`config.mk`:
```
export PLATFORM = ihp-sg13g2
export DESIGN_NAME = uart_rx_fifo
export DESIGN_NICKNAME = d
export VERILOG_FILES = /design/src/rtl/uart_rx_fifo.sv
export SDC_FILE = /design/constraint.sdc
export NUM_CORES = 1
export LEC_CHECK = 0
export BUFFER_PORTS_ARGS = -buffer_cell sg13g2_buf_2
export CAP_MARGIN = 20
export CORE_MARGIN = 24
export CORE_UTILIZATION = 40
export CTS_CLUSTER_SIZE = 4
export DETAILED_ROUTE_END_ITERATION = 10
export HOLD_SLACK_MARGIN = 0.03
export SKIP_LAST_GASP = 1
export SLEW_MARGIN = 20
export SYNTH_ARGS = -nofsm -noshare
export SYNTH_HDL_FRONTEND = slang
export SYNTH_SLANG_ARGS = --single-unit
```
`constraint.sdc`:
```
create_clock -name clk -period 1.6 [get_ports clk]
set_clock_uncertainty 0.15 [all_clocks]
set_input_delay 0.08 -clock clk [delete_from_list [all_inputs] [get_ports clk]]
set_output_delay 0.08 -clock clk [all_outputs]
set_load 0.02 [all_outputs]
```
`src/rtl/uart_rx_fifo.sv`:
```
// uart_rx_fifo: receive-side byte buffer placed after a UART receiver.
// Each byte arrives with the receiver's one-cycle done pulse and is stored in
// a circular buffer. Bytes leave through a first-word-fall-through
// valid/ready interface. A sticky flag records bytes dropped on overflow.
// Optional feature macro: UART_RX_FIFO_LEVEL_EN adds the level_o and
// half_full_o outputs.
module uart_rx_fifo #(
    parameter int DATA_W     = 8,
    parameter int DEPTH_LOG2 = 4
) (
    input  logic              clk,
    input  logic              rst,
    input  logic [DATA_W-1:0] wr_data_i,
    input  logic              wr_en_i,
    output logic [DATA_W-1:0] rd_data_o,
    output logic              rd_valid_o,
    input  logic              rd_ready_i,
    output logic              full_o,
    output logic              empty_o,
    output logic              ovf_o,
    input  logic              ovf_clr_i
`ifdef UART_RX_FIFO_LEVEL_EN
    ,
    output logic [DEPTH_LOG2:0] level_o,
    output logic                half_full_o
`endif
);

    localparam int DEPTH = 1 << DEPTH_LOG2;
    localparam int PTR_W = DEPTH_LOG2 + 1;

    logic [DATA_W-1:0]     mem [DEPTH];
    logic [PTR_W-1:0]      wr_ptr;
    logic [PTR_W-1:0]      rd_ptr;
    logic [DEPTH_LOG2-1:0] wr_addr;
    logic [DEPTH_LOG2-1:0] rd_addr;
    logic                  full;
    logic                  empty;
    logic                  push;
    logic                  pop;
    logic                  ovf_set;
    logic                  ovf;

    // Decode status from the registered pointers and qualify the push/pop strobes.
    always_comb begin
        wr_addr = wr_ptr[DEPTH_LOG2-1:0];
        rd_addr = rd_ptr[DEPTH_LOG2-1:0];
        // Equal addresses with different wrap bits mean the buffer has gone all the way round.
        full    = (wr_addr == rd_addr) && (wr_ptr[DEPTH_LOG2] != rd_ptr[DEPTH_LOG2]);
        empty   = (wr_ptr == rd_ptr);
        pop     = !empty && rd_ready_i;
        // A pop in the same cycle frees a slot, so a full buffer can still accept the byte.
        push    = wr_en_i && (!full || pop);
        ovf_set = wr_en_i && full && !pop;
    end

    // Advance the read and write pointers; binary roll-over provides the wrap.
    always_ff @(posedge clk or posedge rst) begin
        if (rst) begin
            // NOTE: sequential state uses non-blocking assignments so every register
            // samples its inputs as they were before the clock edge.
            wr_ptr <= '0;
            rd_ptr <= '0;
        end else begin
            if (push) wr_ptr <= wr_ptr + PTR_W'(1);
            if (pop)  rd_ptr <= rd_ptr + PTR_W'(1);
        end
    end

    // Store the incoming byte at the write address.
    // NOTE: the storage array has no reset. Contents behind an empty buffer are
    // never observed, and leaving out the reset allows the array to map onto RAM.
    always_ff @(posedge clk) begin
        if (push) mem[wr_addr] <= wr_data_i;
    end

    // Sticky overflow flag: a new overflow takes priority over a clear in the same cycle.
    always_ff @(posedge clk or posedge rst) begin
        if (rst)            ovf <= 1'b0;
        else if (ovf_set)   ovf <= 1'b1;
        else if (ovf_clr_i) ovf <= 1'b0;
    end

    assign rd_data_o  = mem[rd_addr];
    assign rd_valid_o = !empty;
    assign empty_o    = empty;
    assign full_o     = full;
    assign ovf_o      = ovf;

`ifdef UART_RX_FIFO_LEVEL_EN
    localparam logic [PTR_W-1:0] HALF = PTR_W'(DEPTH / 2);

    logic [PTR_W-1:0] count;

    // Occupancy counter, updated on the same edge as the pointers.
    always_ff @(posedge clk or posedge rst) begin
        if (rst) begin
            count <= '0;
        end else begin
            case ({push, pop})
                2'b10:   count <= count + PTR_W'(1);
                2'b01:   count <= count - PTR_W'(1);
                default: count <= count;
            endcase
        end
    end

    assign level_o     = count;
    assign half_full_o = (count >= HALF);
`endif

endmodule

```
; ---- After elaboration in Yosys (flattened, before gate mapping)
; Memory sizes are Yosys's and may differ from the RTL's.
; Index checks and enable logic that the tools add are counted.
[totals]
register_bits = 11
ram_bits = 128
in_bits = 13
out_inout_bits = 12
elab_cells = 23
mem_count = 1
[mem_list]
columns = name, depth, word_bits, read_ports, rd_clocked_by_memory_dff, write_ports, line
row1 = mem, 16, 8, 1, 0, 1, 32  ; logic [DATA_W-1:0] mem [DEPTH];
[classes]
n_addsub = 2
n_eq_ne = 3
n_mux = 4
reduce_logical = 10
[op_table]
columns = operator, n
row1 = adder 5 x 1 -> 5 bit (second input constant), 2
row2 = == test 5 bit, 1
row3 = logical AND 1 bit, 5
row4 = == test 4 bit, 1
row5 = 2-to-1 mux 1 bit, 4
row6 = logical NOT 1 bit, 3
row7 = nonzero test 2 bit, 1
row8 = logical OR 1 bit, 1
row9 = inequality test 1 bit, 1

; ---- Depth between registers and ports, before layout
; Gate-level depths: netlist (run 1).
[depth]
word_depth = 7
mapped_depth = 8
mapped_depth_nobuf = 6

; ---- Worst setup path after synthesis (run 1)
; No wires, ideal clock.
[synth_path]
path_kind = register to register
startpoint = reg wr_ptr[3]
endpoint = reg rd_ptr[2]
setup_ns = 0.129
t_arrival_ns = 1.281
setup_slack_ns = 0.040
stages_incl_launch_ff = 8
n_path_buf = 1
synth_period_minus_slack_ns = 1.560
path_cell_list = dfrbpq_1 > buf_16 > xor2_1 > nor4_2 > and2_1 > inv_1 > and4_1 > xor2_1
[synth_between]
elab_chain_cells = 3
[synth_rtl]
columns = item, line
row1 = from (decl), 33  ; logic [PTR_W-1:0] wr_ptr;
row2 = from (signal assigned), 65  ; if (push) wr_ptr <= wr_ptr + PTR_W'(1);
row3 = == test 5 bit, 50  ; empty = (wr_ptr == rd_ptr);
row4 = named net empty_o, 19  ; output logic empty_o,
row5 = logical NOT 1 bit, n/a
row6 = named net rd_valid_o, 16  ; output logic rd_valid_o,
row7 = logical AND 1 bit, 51  ; pop = !empty && rd_ready_i;
row8 = to (signal assigned), 66  ; if (pop) rd_ptr <= rd_ptr + PTR_W'(1);
row9 = to (decl), 34  ; logic [PTR_W-1:0] rd_ptr;
; The timed path passes the listed nets, and every way through them passes these cells.
; A chain may end at the register's enable or synchronous reset.

; ---- Worst setup path in the final report (run 1)
[layout_path]
startpoint = reg rd_ptr[0]
endpoint = out rd_data_o[0]
[layout_between]
elab_chain_cells = 1
[layout_rtl]
columns = item, line
row1 = memory (16 x 8 bit), n/a
row2 = to (decl), 15  ; output logic [DATA_W-1:0] rd_data_o,
; Every way passes these cells.

==> results of run 1 <==
==> repair_timing <==
| action | CTS | global route |
|---|---|---|
| hold buffers | 14 | 0 |
| hold endpoints to repair | 117 | 0 |
| setup endpoints to repair | 11 | 101 |
| pin swaps | 3 | 7 |
| gates resized for setup | 40 | 41 |
| setup buffers | 4 | 15 |
==> sequential cells by signal, summed over array words and instances, names as in the netlist <==
register,flops
mem,128
ovf_o,1
rd_ptr,5
wr_ptr,5
==> through the flow <==
| step | util, % | power, W | instances |
|---|---|---|---|
| after floorplan | - | 0.0110 | 569 |
| final | 52.8 | 0.0168 | 703 |
| after CTS | 51.4 | 0.0166 | 688 |
| after global placement | 44.4 | 0.0118 | 610 |
| after global routing | 52.8 | 0.0175 | 703 |
| after detailed placement | 44.4 | 0.0119 | 610 |
==> cells in the mapped netlist, types with 2 or more instances <==
master,count
mux2_1,130
nor2_1,5
buf_16,2
dfrbpq_1,139
nand2_1,6
buf_2,3
and2_1,6
mux4_1,36
nor2b_1,7
buf_4,23
xor2_1,7
buf_8,5
a21oi_1,6
and4_1,9
o21ai_1,7
dlygate4sd2_1,8
buf_1,11
nand4_1,5
nand2b_1,2
nand3_1,4
inv_1,5
xnor2_1,7
==> per-layer routing <==
| layer | track usage (%) | vias to the layer above | share of wire [%] |
|---|---|---|---|
| Metal1 | - | 2151 | - |
| Metal2 | 14.9 | 1888 | 53 |
| Metal3 | 9.56 | 76 | 44 |
| Metal4 | 0 | 3 | 2.9 |
| Metal5 | 0 | - | 0.11 |
==> power by group through the flow <==
stage	logic (W)	registers, W	clock network [W]
final	0.00499	0.00761	0.00424
after CTS	0.00468	0.00762	0.00428
after detailed placement	0.00426	0.00763	0
after floorplan	0.00356	0.00740	0
after global placement	0.00423	0.00759	0
after global routing	0.00534	0.00774	0.00447
==> final timing paths <==
path | startpoint | to | cells after the start
max reg2reg | rd_ptr[0]$_DFFE_PP0P_ | mem[3][7]$_DFFE_PP_ | 10
max | rd_ptr[0]$_DFFE_PP0P_ | rd_data_o[0] | 5
min reg2reg | wr_ptr[4]$_DFFE_PP0P_ | wr_ptr[4]$_DFFE_PP0P_ | 1
min | wr_data_i[7] | mem[10][7]$_DFFE_PP_ | 3
min in group asynchronous | rst | ovf_o$_DFFE_PP0P_ | 3
max in group asynchronous | rst | rd_ptr[1]$_DFFE_PP0P_ | 4
==> worst register-to-register path: cells and delay by family, from the launching register on <==
kind / cells / stage delay, ns
and+or+nand+nor: 2 / 0.27
xor gates and xnor gates: 1 / 0.12
AOI/OAI and AO/OA: 1 / 0.09
DFF: 1 / 0.19
buffers and inverters: 5 / 0.51
muxes: 1 / 0.13
==> kinds of logic after synthesis <==
| family | count (synthesis) | share of synthesized area (%) |
|---|---|---|
| mux | 167 | 30.7 |
| flops | 139 | 55.7 |
| buf+inv | 57 | 6.49 |
| simple gates | 48 | 4.04 |
| compound gates | 16 | 1.29 |
| xor+xnor | 14 | 1.66 |
| other cells | 1 | 0.0594 |
==> layout make-up <==
type                    instances  area, um2  share of cell area (%)
flip-flops and latches        139       6810                    43.4
tie cells                     128        929                    5.92
multi-input cells             245       4620                    29.5
repair buffers                126       1720                    11.0
clock inverters                11       59.9                   0.382
inverters                       5       32.7                   0.208
clock buffers                  49       1500                    9.59
==> impl_summary.txt, run 1 <==
----------------------------------------------------
[Pwr]
  Power per cell area ... 1070 nW/um2
  Switching portion of total power ... 22.1%
  Sequential power share ... a little under half
  Leakage power figure ... between 1000 and 1500 nW
  Internal power of the cells ... between 0.01 and 0.015 W
  Net switching power ... 0.00372 W
  VDD IR max ... 16400 uV
  Part of the total power dissipated in the clock network ... about 25%
  Part of the power in combinational logic ... 29.7%

[Timing]
  Max Slew Vio Count ... 0
  Relative slew slack ... between 80 and 90%
  Part of the cycle the worst path needs ... 103%
  Final setup TNS ... -0.113 ns
  Least-Margin Pin Slew ... ~0.28 ns
  Final Critical Period ... ~1.7 ns
  Unrepaired setup endpoints after global routing ... true
  Final Hold Viols ... 0
  Final Worst Setup Slack ... -0.0532 ns
  Max frequency ... 0.605 GHz
  Final count of negative-setup-slack endpoints ... 5
  Number of max-fanout violations in the final report ... 1
  Smallest hold slack ... ~0.12 ns

[Clocking]
  CTS sink count ... around 140
  TritonCTS clock tree ... done
  Clock Tree Buf Depth ... 3
  Cell at the root of the clock tree ... buf_8
  Total clock buffers created by CTS ... 49
  Worst-skew pair later-pin latency ... 0.38 ns
  Deepest level of the CTS H-tree ... 5
  Clock-pin transition on the worst setup and hold timing paths ... around 0.030 ns

[Setup path]
  Crit path buf inv count ... 3
  Worst Setup End Kind ... output port
  CP arrival ... between 1 and 1.5 ns
  Critical Path Fanout Max ... 6
  Worst Path Class, Setup ... register to output port
  Highest-delay cell along the critical path ... mux4_1
  R2R Setup Slk ... ~0.020 ns
  Critical path required time ... ~1.4 ns
  List of cells traversed by the critical path ... buf_8, buf_4, mux4_1, mux4_1, buf_2
  Category of cells accounting for the largest share of critical-path delay ... multiplexers
  Category of the worst setup path launch point ... register
  Cell repeated most along the worst path ... mux4_1
  Worst stage delay on the critical path ... a little under 0.3 ns

[Routing]
  Length of routed Metal4 wiring ... approximately 630 um
  Wl on Metal2 ... 11500 um
  Total wirelength of the detailed-routed design ... between 20000 and 25000 um
  Vias per cell ... between 5 and 6
  Detailed-route DRC error count ... 0
  First-pass iteration count of the detailed router ... 4
  Count of nets left with antenna violations after detail routing ... 0
  Vias post-DR ... ~4100
  Routed len/inst ... between 30 and 40 um
  Violation count after the first detailed-route iteration ... 212
  Routed length on Metal3 ... about 9500 um

[Global route]
  Global-route wire length before repair ... around 33000 um
  Remaining Overflow, GRT ... 0
  GR Util All Layers ... 5.97%
  Initial antenna violation count ... 0
  Number of global-route vias before repair ... 4507
  Largest net degree at the start of global routing ... 17

[Layout]
  Final Net Count ... around 710
  Fillcell total ... between 1500 and 2000
  Most common cell after layout, fill and taps aside ... dfrbpq_1
  Number of antenna cells inserted ... 0
  Area of all placed cells without fillers ... 15700 um2
  Commonest cells after routing, fill and taps aside ... dfrbpq_1 (137), mux2_1 (130), tiehi (128)
  Proportion of layout cells with a drive suffix above 1 ... 19.1%
  Area growth from synthesis to final layout ... 28.4%

[Logic synthesis]
  Distinct cell type count of the synthesized netlist ... 31
  Post-synth top flop ... dfrbpq_1
  Yosys top cell area share ... between 50% and 60%
  Synthesized area divided by synthesized cell count ... about 28 um2
  Cells after Synth ... approximately 440
  Yosys warnings ... 1
  Total standard cell area after synthesis ... 12200 um2
  FF+latch count, synth ... around 140
  Dominant cell type by area after synthesis ... dfrbpq_1
  Top cells by area in the synthesized netlist ... dfrbpq_1 (56%), mux2_1 (19%), mux4_1 (11%)
  Sequential element share of the synthesized area ... roughly 56%

[Placed design]
  Post-detailed-placement cell area ... between 10000 and 15000 um2
  Weighted congestion reported at the end of routability-driven placement ... ~0.45
  Final HPWL from detailed placement ... ~15000 um
  Port bufs ... 24
  Worst setup slack after placement ... 0.0260 ns

[Die]
  Total I/O pin count ... 25
  Cell Rows ... 45
  Die outline area ... 49600 um2
  Horiz. Die Dim ... between 200 and 250 um
  Die height ... 223 um
  Initial core utilization ... around 41%
  Number of tapcells ... 0
  Core footprint ... approximately 30000 um2

[Job]
  Reported max-cap violation count ... 0

[Worst hold path]
  Min-Delay Path Class ... input port to register

[Outcome]
  Violations in the final reports ... max-fanout violations, negative setup slack
  Status ... finished, violations left

----------------------------------------------------
(Power assumes the default switching activity.)
==> inputs of run 2 (changes only) <==
Settings changed: BUFFER_PORTS_ARGS -buffer_cell sg13g2_buf_2 to not set, DONT_BUFFER_PORTS set to 1.
==> impl_summary.txt, run 2 (synthesis results as in run 1) <==
----------------------------------------------------
[Setup path]
  Worst Setup End Kind ... output port
  Reg2Reg Depth ... 8 (-2)
  Critical Path Fanout Max ... 8 (+2)
  R2R Setup Slk ... 0.06 ns (+0.04 ns)
  Category of the worst setup path launch point ... register
  CP arrival ... 1.38 ns (-0.04 ns)
  Worst Path Class, Setup ... register to output port
  Critical path required time ... 1.37 ns (about the same)

[Timing]
  Final Hold Viols ... 0 (unchanged)
  Unrepaired setup endpoints after global routing ... true
  Relative slew slack ... 90.4% (+1.4 points)
  Final count of negative-setup-slack endpoints ... 1 (-4)
  Max Slew Vio Count ... 0 (unchanged)
  Final Worst Setup Slack ... -0.00603 ns (+0.0472 ns)
  Part of the cycle the worst path needs ... 100% (-2.9 points)
  Number of max-fanout violations in the final report ... 1 (unchanged)
  Least-Margin Pin Slew ... 0.241 ns (-0.0340 ns)
  Final setup TNS ... -0.00603 ns (+0.107 ns)
  Max frequency ... 0.623 GHz (+2.9%)
  Final Critical Period ... 1.61 ns (-0.0472 ns)

[Routing]
  Total wirelength of the detailed-routed design ... 22600 um (+3.9%)
  Violation count after the first detailed-route iteration ... 150 (-29%)
  Routed len/inst ... 33.3 um (+7.9%)
  First-pass iteration count of the detailed router ... 4 (unchanged)
  Detailed-route DRC error count ... 0 (unchanged)
  Count of nets left with antenna violations after detail routing ... 0 (unchanged)
  Vias post-DR ... 4001 (-2.8%)
  Vias per cell ... 5.91 (+0.89%)

[Placed design]
  Weighted congestion reported at the end of routability-driven placement ... 0.453 (+0.44%)
  Port bufs ... 0 (-100%)
  Final HPWL from detailed placement ... 14600 um (-1.2%)
  Cell total after placement ... 570 (-6.6%)
  Worst setup slack after placement ... 0.112 ns (+0.0856 ns)

[Layout]
  Most common cell after layout, fill and taps aside ... dfrbpq_1
  Largest registers ranked by flip-flop count ... mem: 128 flops, rd_ptr: 5 flops, wr_ptr: 5 flops
  Final non-filler cell total ... 677 (-3.7%)
  Area growth from synthesis to final layout ... 25.7%
  Commonest cells after routing, fill and taps aside ... dfrbpq_1 (137), mux2_1 (130), tiehi (128)
  Final Net Count ... 681 (-3.7%)
  Max FFs per register ... 128 (unchanged)
  Register with the highest flop count ... mem
  Proportion of layout cells with a drive suffix above 1 ... 16.7% (-2.4 points)
  Number of antenna cells inserted ... 0 (unchanged)

[Global route]
  Initial antenna violation count ... 0 (unchanged)
  Global-route wire length before repair ... 32900 um (+1.1%)
  Number of global-route vias before repair ... 4366 (-3.1%)
  GR Util All Layers ... 6.10% (+0.14 points)
  Remaining Overflow, GRT ... 0 (unchanged)
  Largest net degree at the start of global routing ... 17 (unchanged)

[Outcome]
  Violations in the final reports ... max-fanout violations, negative setup slack
  Status ... finished, violations left

[Die]
  Die height ... 223 um (unchanged)
  Horiz. Die Dim ... 223 um (unchanged)
  Total I/O pin count ... 25 (unchanged)
  Number of tapcells ... 0 (unchanged)
  Initial core utilization ... 41.1% (unchanged)
  Core footprint ... 29700 um2 (unchanged)
  Cell Rows ... 45 (unchanged)
  Die outline area ... 49600 um2 (unchanged)

[Job]
  Reported max-cap violation count ... 0 (unchanged)

[Clocking]
  Total clock buffers created by CTS ... 49 (unchanged)
  TritonCTS clock tree ... done
  Deepest level of the CTS H-tree ... 5 (unchanged)
  Cell at the root of the clock tree ... buf_8
  Worst-skew pair later-pin latency ... 0.37 ns (about the same)
  CTS sink count ... 139 (unchanged)
  Clock Tree Buf Depth ... 3 (unchanged)
  Clock-pin transition on the worst setup and hold timing paths ... 0.03 ns (about the same)

[Worst hold path]
  Min-Delay Path Class ... input port to register
  Worst Hold Path Cells ... 2 (-1)

[Pwr]
  Leakage power figure ... 1030 nW (+1.7%)
  Power per cell area ... 1080 nW/um2 (+0.54%)
  VDD IR max ... 16100 uV (-1.5%)

----------------------------------------------------
-- run 2: cell types whose count changed in the layout (fill, tap and decap cells not counted), sizes merged --
cell / previous run / this run
buf: 161 / 136
dlygate4sd2: 1 / 0
-- run 2: final cells by class --
type / count / area [um2]
clock buffers: 49 / 1500
repair buffers: 100 / 1400
fillers: 1539 / 14400
multi-input cells: 245 / 4620
clock inverters: 11 / 59.9
inverters: 5 / 32.7
tie cells: 128 / 929
flip-flops and latches: 139 / 6810
-- run 2: worst max-delay path, cell delays in order (launching register included) --
cell and delay (ns):
dfrbpq_2 0.20, buf_8 0.10, buf_8 0.09, nor2b_1 0.07, a221oi_1 0.23, a21oi_1 0.08, o21ai_1 0.12, buf_2 0.13
-- run 2: per-stage QoR --
step                power, W  utilization, %  instance area, um2  hold WS (ns)
global route          0.0172            51.7               15400        0.0687
detailed placement    0.0118            43.4               12900        0.0193
CTS                   0.0164            50.1               14900         0.142
global placement      0.0116            43.4               12900        0.0179
finish                0.0166            51.7               15400        0.0795
floorplan             0.0110               -               13100        0.0112
-- run 2: per-layer routing --
layer	vias up	wire, um	global-route usage (%)	share of wire [%]
Metal4	0	74	0	0.33
Metal1	2101	-	-	-
Metal3	16	10100	9.95	45
Metal2	1884	12400	15.0	55
Metal5	-	0	0	0
-- run 2: worst paths after layout --
check | endpoint | startpoint
max | rd_data_o[1] | rd_ptr[1]$_DFFE_PP0P_
min | mem[12][7]$_DFFE_PP_ | wr_data_i[7]
max reg2reg | mem[15][3]$_DFFE_PP_ | rd_ptr[0]$_DFFE_PP0P_
min reg2reg | mem[5][4]$_DFFE_PP_ | mem[5][4]$_DFFE_PP_
max in group asynchronous | wr_ptr[2]$_DFFE_PP0P_ | rst
min in group asynchronous | wr_ptr[4]$_DFFE_PP0P_ | rst
-- run 2: timing repair --
action	4_1_cts	5_1_grt
hold buffers	13	1
gates resized for setup	32	40
setup endpoints to repair	10	82
endpoints found under the hold margin	142	1
setup buffers	4	11
cloned	0	0
pin swaps	5	4
-- run 2: power breakdown --
part           total [W]  internal, W  switching, W
Combinational    0.00466      0.00289       0.00178
Clock            0.00427      0.00298       0.00129
Sequential       0.00765      0.00702      0.000633
==> inputs of run 3 (changes only) <==
Settings changed: CELL_PAD_IN_SITES_DETAIL_PLACEMENT set to 1, CELL_PAD_IN_SITES_GLOBAL_PLACEMENT set to 2, PLACE_DENSITY_LB_ADDON set to 0.1.
==> impl_summary.txt, run 3 (synthesis results as in run 1) <==
----------------------------------------------------
[Outcome]
  Status ... finished, violations left
  Violations in the final reports ... max-fanout violations

[Placed design]
  Final HPWL from detailed placement ... 16000 um (+9.2%)
  Port bufs ... 0 (unchanged)
  Weighted congestion reported at the end of routability-driven placement ... 0.445 (-1.9%)
  Post-detailed-placement cell area ... 13000 um2 (+0.65%)

[Clocking]
  Deepest level of the CTS H-tree ... 5 (unchanged)
  Clock Tree Buf Depth ... 3 (unchanged)
  TritonCTS clock tree ... done
  Total clock buffers created by CTS ... 49 (unchanged)
  Worst-skew pair later-pin latency ... 0.37 ns (about the same)
  CTS sink count ... 139 (unchanged)
  Cell at the root of the clock tree ... buf_8
  Clock-pin transition on the worst setup and hold timing paths ... 0.02 ns (about the same)

[Routing]
  Routed length on Metal3 ... 11400 um (+12%)
  Violation count after the first detailed-route iteration ... 100 (-33%)
  Routed len/inst ... 34.9 um (+4.7%)
  Vias post-DR ... 3989 (-0.30%)
  Detailed-route DRC error count ... 0 (unchanged)
  Total wirelength of the detailed-routed design ... 23800 um (+5.5%)
  Length of routed Metal4 wiring ... 118 um (+59%)
  Vias per cell ... 5.85 (-1.0%)
  First-pass iteration count of the detailed router ... 4 (unchanged)
  Count of nets left with antenna violations after detail routing ... 0 (unchanged)
  Wl on Metal2 ... 12300 um (-0.48%)

[Global route]
  Most utilized layer in the global route result ... Metal2
  Global Route Metal4 Usage ... 0% (unchanged)
  Largest net degree at the start of global routing ... 17 (unchanged)
  Metal2 global-route usage ... 14.8% (-0.19 points)
  GR Util All Layers ... 6.40% (+0.30 points)
  Number of global-route vias before repair ... 4422 (+1.3%)
  Global-route wire length before repair ... 34200 um (+3.9%)
  Remaining Overflow, GRT ... 0 (unchanged)
  Routing usage on Metal3 ... 11.2% (+1.2 points)
  Initial antenna violation count ... 0 (unchanged)

[Timing]
  Max frequency ... 0.642 GHz (+3.1%)
  Final count of negative-setup-slack endpoints ... 0 (-1)
  Max Slew Vio Count ... 0 (unchanged)
  Final Critical Period ... 1.56 ns (-0.0480 ns)
  Least-Margin Pin Slew ... 0.217 ns (-0.0242 ns)
  Relative slew slack ... 91.3% (+0.96 points)
  Final Hold Viols ... 0 (unchanged)
  Unrepaired setup endpoints after global routing ... true
  Part of the cycle the worst path needs ... 97.4% (-3.0 points)
  Final setup TNS ... 0 ns (+0.00603 ns)
  Number of max-fanout violations in the final report ... 1 (unchanged)

[Pwr]
  VDD IR max ... 22000 uV (+36%)
  Leakage power figure ... 971 nW (-5.8%)
  Power per cell area ... 1080 nW/um2 (+0.19%)

[Setup path]
  Crit path from ... rd_ptr[0]$_DFFE_PP0P_
  Category of the worst setup path launch point ... register
  Worst Path Class, Setup ... register to output port
  CP arrival ... 1.33 ns (-0.05 ns)
  List of cells traversed by the critical path ... buf_8, buf_8, buf_16, mux4_1, mux4_1
  Worst Setup End Kind ... output port
  Highest-delay cell along the critical path ... mux4_1
  Reg-to-reg critical path startpoint ... wr_ptr[1]$_DFFE_PP0P_
  Critical path required time ... 1.37 ns (about the same)
  Critical Path Fanout Max ... 6 (-2)
  Worst stage delay on the critical path ... 0.26 ns (+0.03 ns)

[Worst hold path]
  Min-Delay Startpoint ... wr_data_i[6]
  Min-Delay Path Class ... input port to register

[Die]
  Die outline area ... 49600 um2 (unchanged)
  Die height ... 223 um (unchanged)
  Cell Rows ... 45 (unchanged)
  Total I/O pin count ... 25 (unchanged)
  Initial core utilization ... 41.1% (unchanged)
  Core footprint ... 29700 um2 (unchanged)
  Horiz. Die Dim ... 223 um (unchanged)
  Number of tapcells ... 0 (unchanged)

[Layout]
  Most common cell after layout, fill and taps aside ... dfrbpq_1
  Final Net Count ... 686 (+0.73%)
  Max FFs per register ... 128 (unchanged)
  Proportion of layout cells with a drive suffix above 1 ... 14.8% (-1.9 points)
  Register with the highest flop count ... mem
  Commonest cells after routing, fill and taps aside ... dfrbpq_1 (137), mux2_1 (130), tiehi (128)
  Share of the core filled with cells ... 51.5% (-0.15 points)
  Area of all placed cells without fillers ... 15300 um2 (-0.28%)
  Fillcell total ... 1745 (+13%)
  Number of antenna cells inserted ... 0 (unchanged)
  Largest registers ranked by flip-flop count ... mem: 128 flops, rd_ptr: 5 flops, wr_ptr: 5 flops
  Area growth from synthesis to final layout ... 25.4%

[Job]
  Reported max-cap violation count ... 0 (unchanged)

----------------------------------------------------
run 3: final timing paths:
path / end / slack, ns / depth (start not counted)
max: rd_data_o[3] / 0.04 / 5
min reg2reg: wr_ptr[4]$_DFFE_PP0P_ / 0.15 / 1
min: mem[9][6]$_DFFE_PP_ / 0.1 / 2
max in group asynchronous: wr_ptr[0]$_DFFE_PP0P_ / 0.83 / 3
max reg2reg: mem[14][4]$_DFFE_PP_ / 0.08 / 6
min in group asynchronous: ovf_o$_DFFE_PP0P_ / 0.19 / 2
run 3: worst max-delay path, delay by kind of cell, from the launching register on:
| family | cells | cell delay [ns] |
|---|---|---|
| multiplexers | 2 | 0.50 |
| buffers and inverters | 3 | 0.27 |
| flip-flops | 1 | 0.20 |
run 3: metal layers:
| layer | share of wire, % | vias up |
|---|---|---|
| Metal4 | 0.50 | 0 |
| Metal3 | 48 | 23 |
| Metal1 | - | 2110 |
| Metal2 | 52 | 1856 |
| Metal5 | 0 | - |
run 3: metrics by stage:
| stage | hold slack, ns | power [W] | worst slack [ns] | instances |
|---|---|---|---|---|
| floorplan | 0.0112 | 0.0110 | 0.0403 | 569 |
| global placement | 0.0189 | 0.0118 | 0.0622 | 578 |
| detailed placement | 0.0193 | 0.0119 | 0.0348 | 578 |
| CTS | 0.139 | 0.0166 | -0.0244 | 655 |
| global route | 0.0810 | 0.0173 | -0.0571 | 682 |
| finish | 0.0983 | 0.0166 | 0.0419 | 682 |
run 3: area by class of cell:
class,count,area [um2],area share (%)
inverters,5,27.2,0.178
clock buffers,49,1500,9.82
multi-input cells,245,4620,30.2
repair buffers,105,1360,8.90
flip-flops and latches,139,6810,44.5
tie cells,128,929,6.07
clock inverters,11,59.9,0.391
run 3: power breakdown:
part,internal (W),switching (W),total (W)
registers,0.00702,0.000611,0.00763
clock network,0.00298,0.00128,0.00426
logic,0.00287,0.00181,0.00468
run 3: timing repair:
item | in CTS | in global routing
setup endpoints to repair | 11 | 36
hold buffers | 14 | 0
endpoints found under the hold margin | 142 | 0
setup buffers | 3 | 6
resized for setup | 35 | 9
pin swaps | 3 | 3
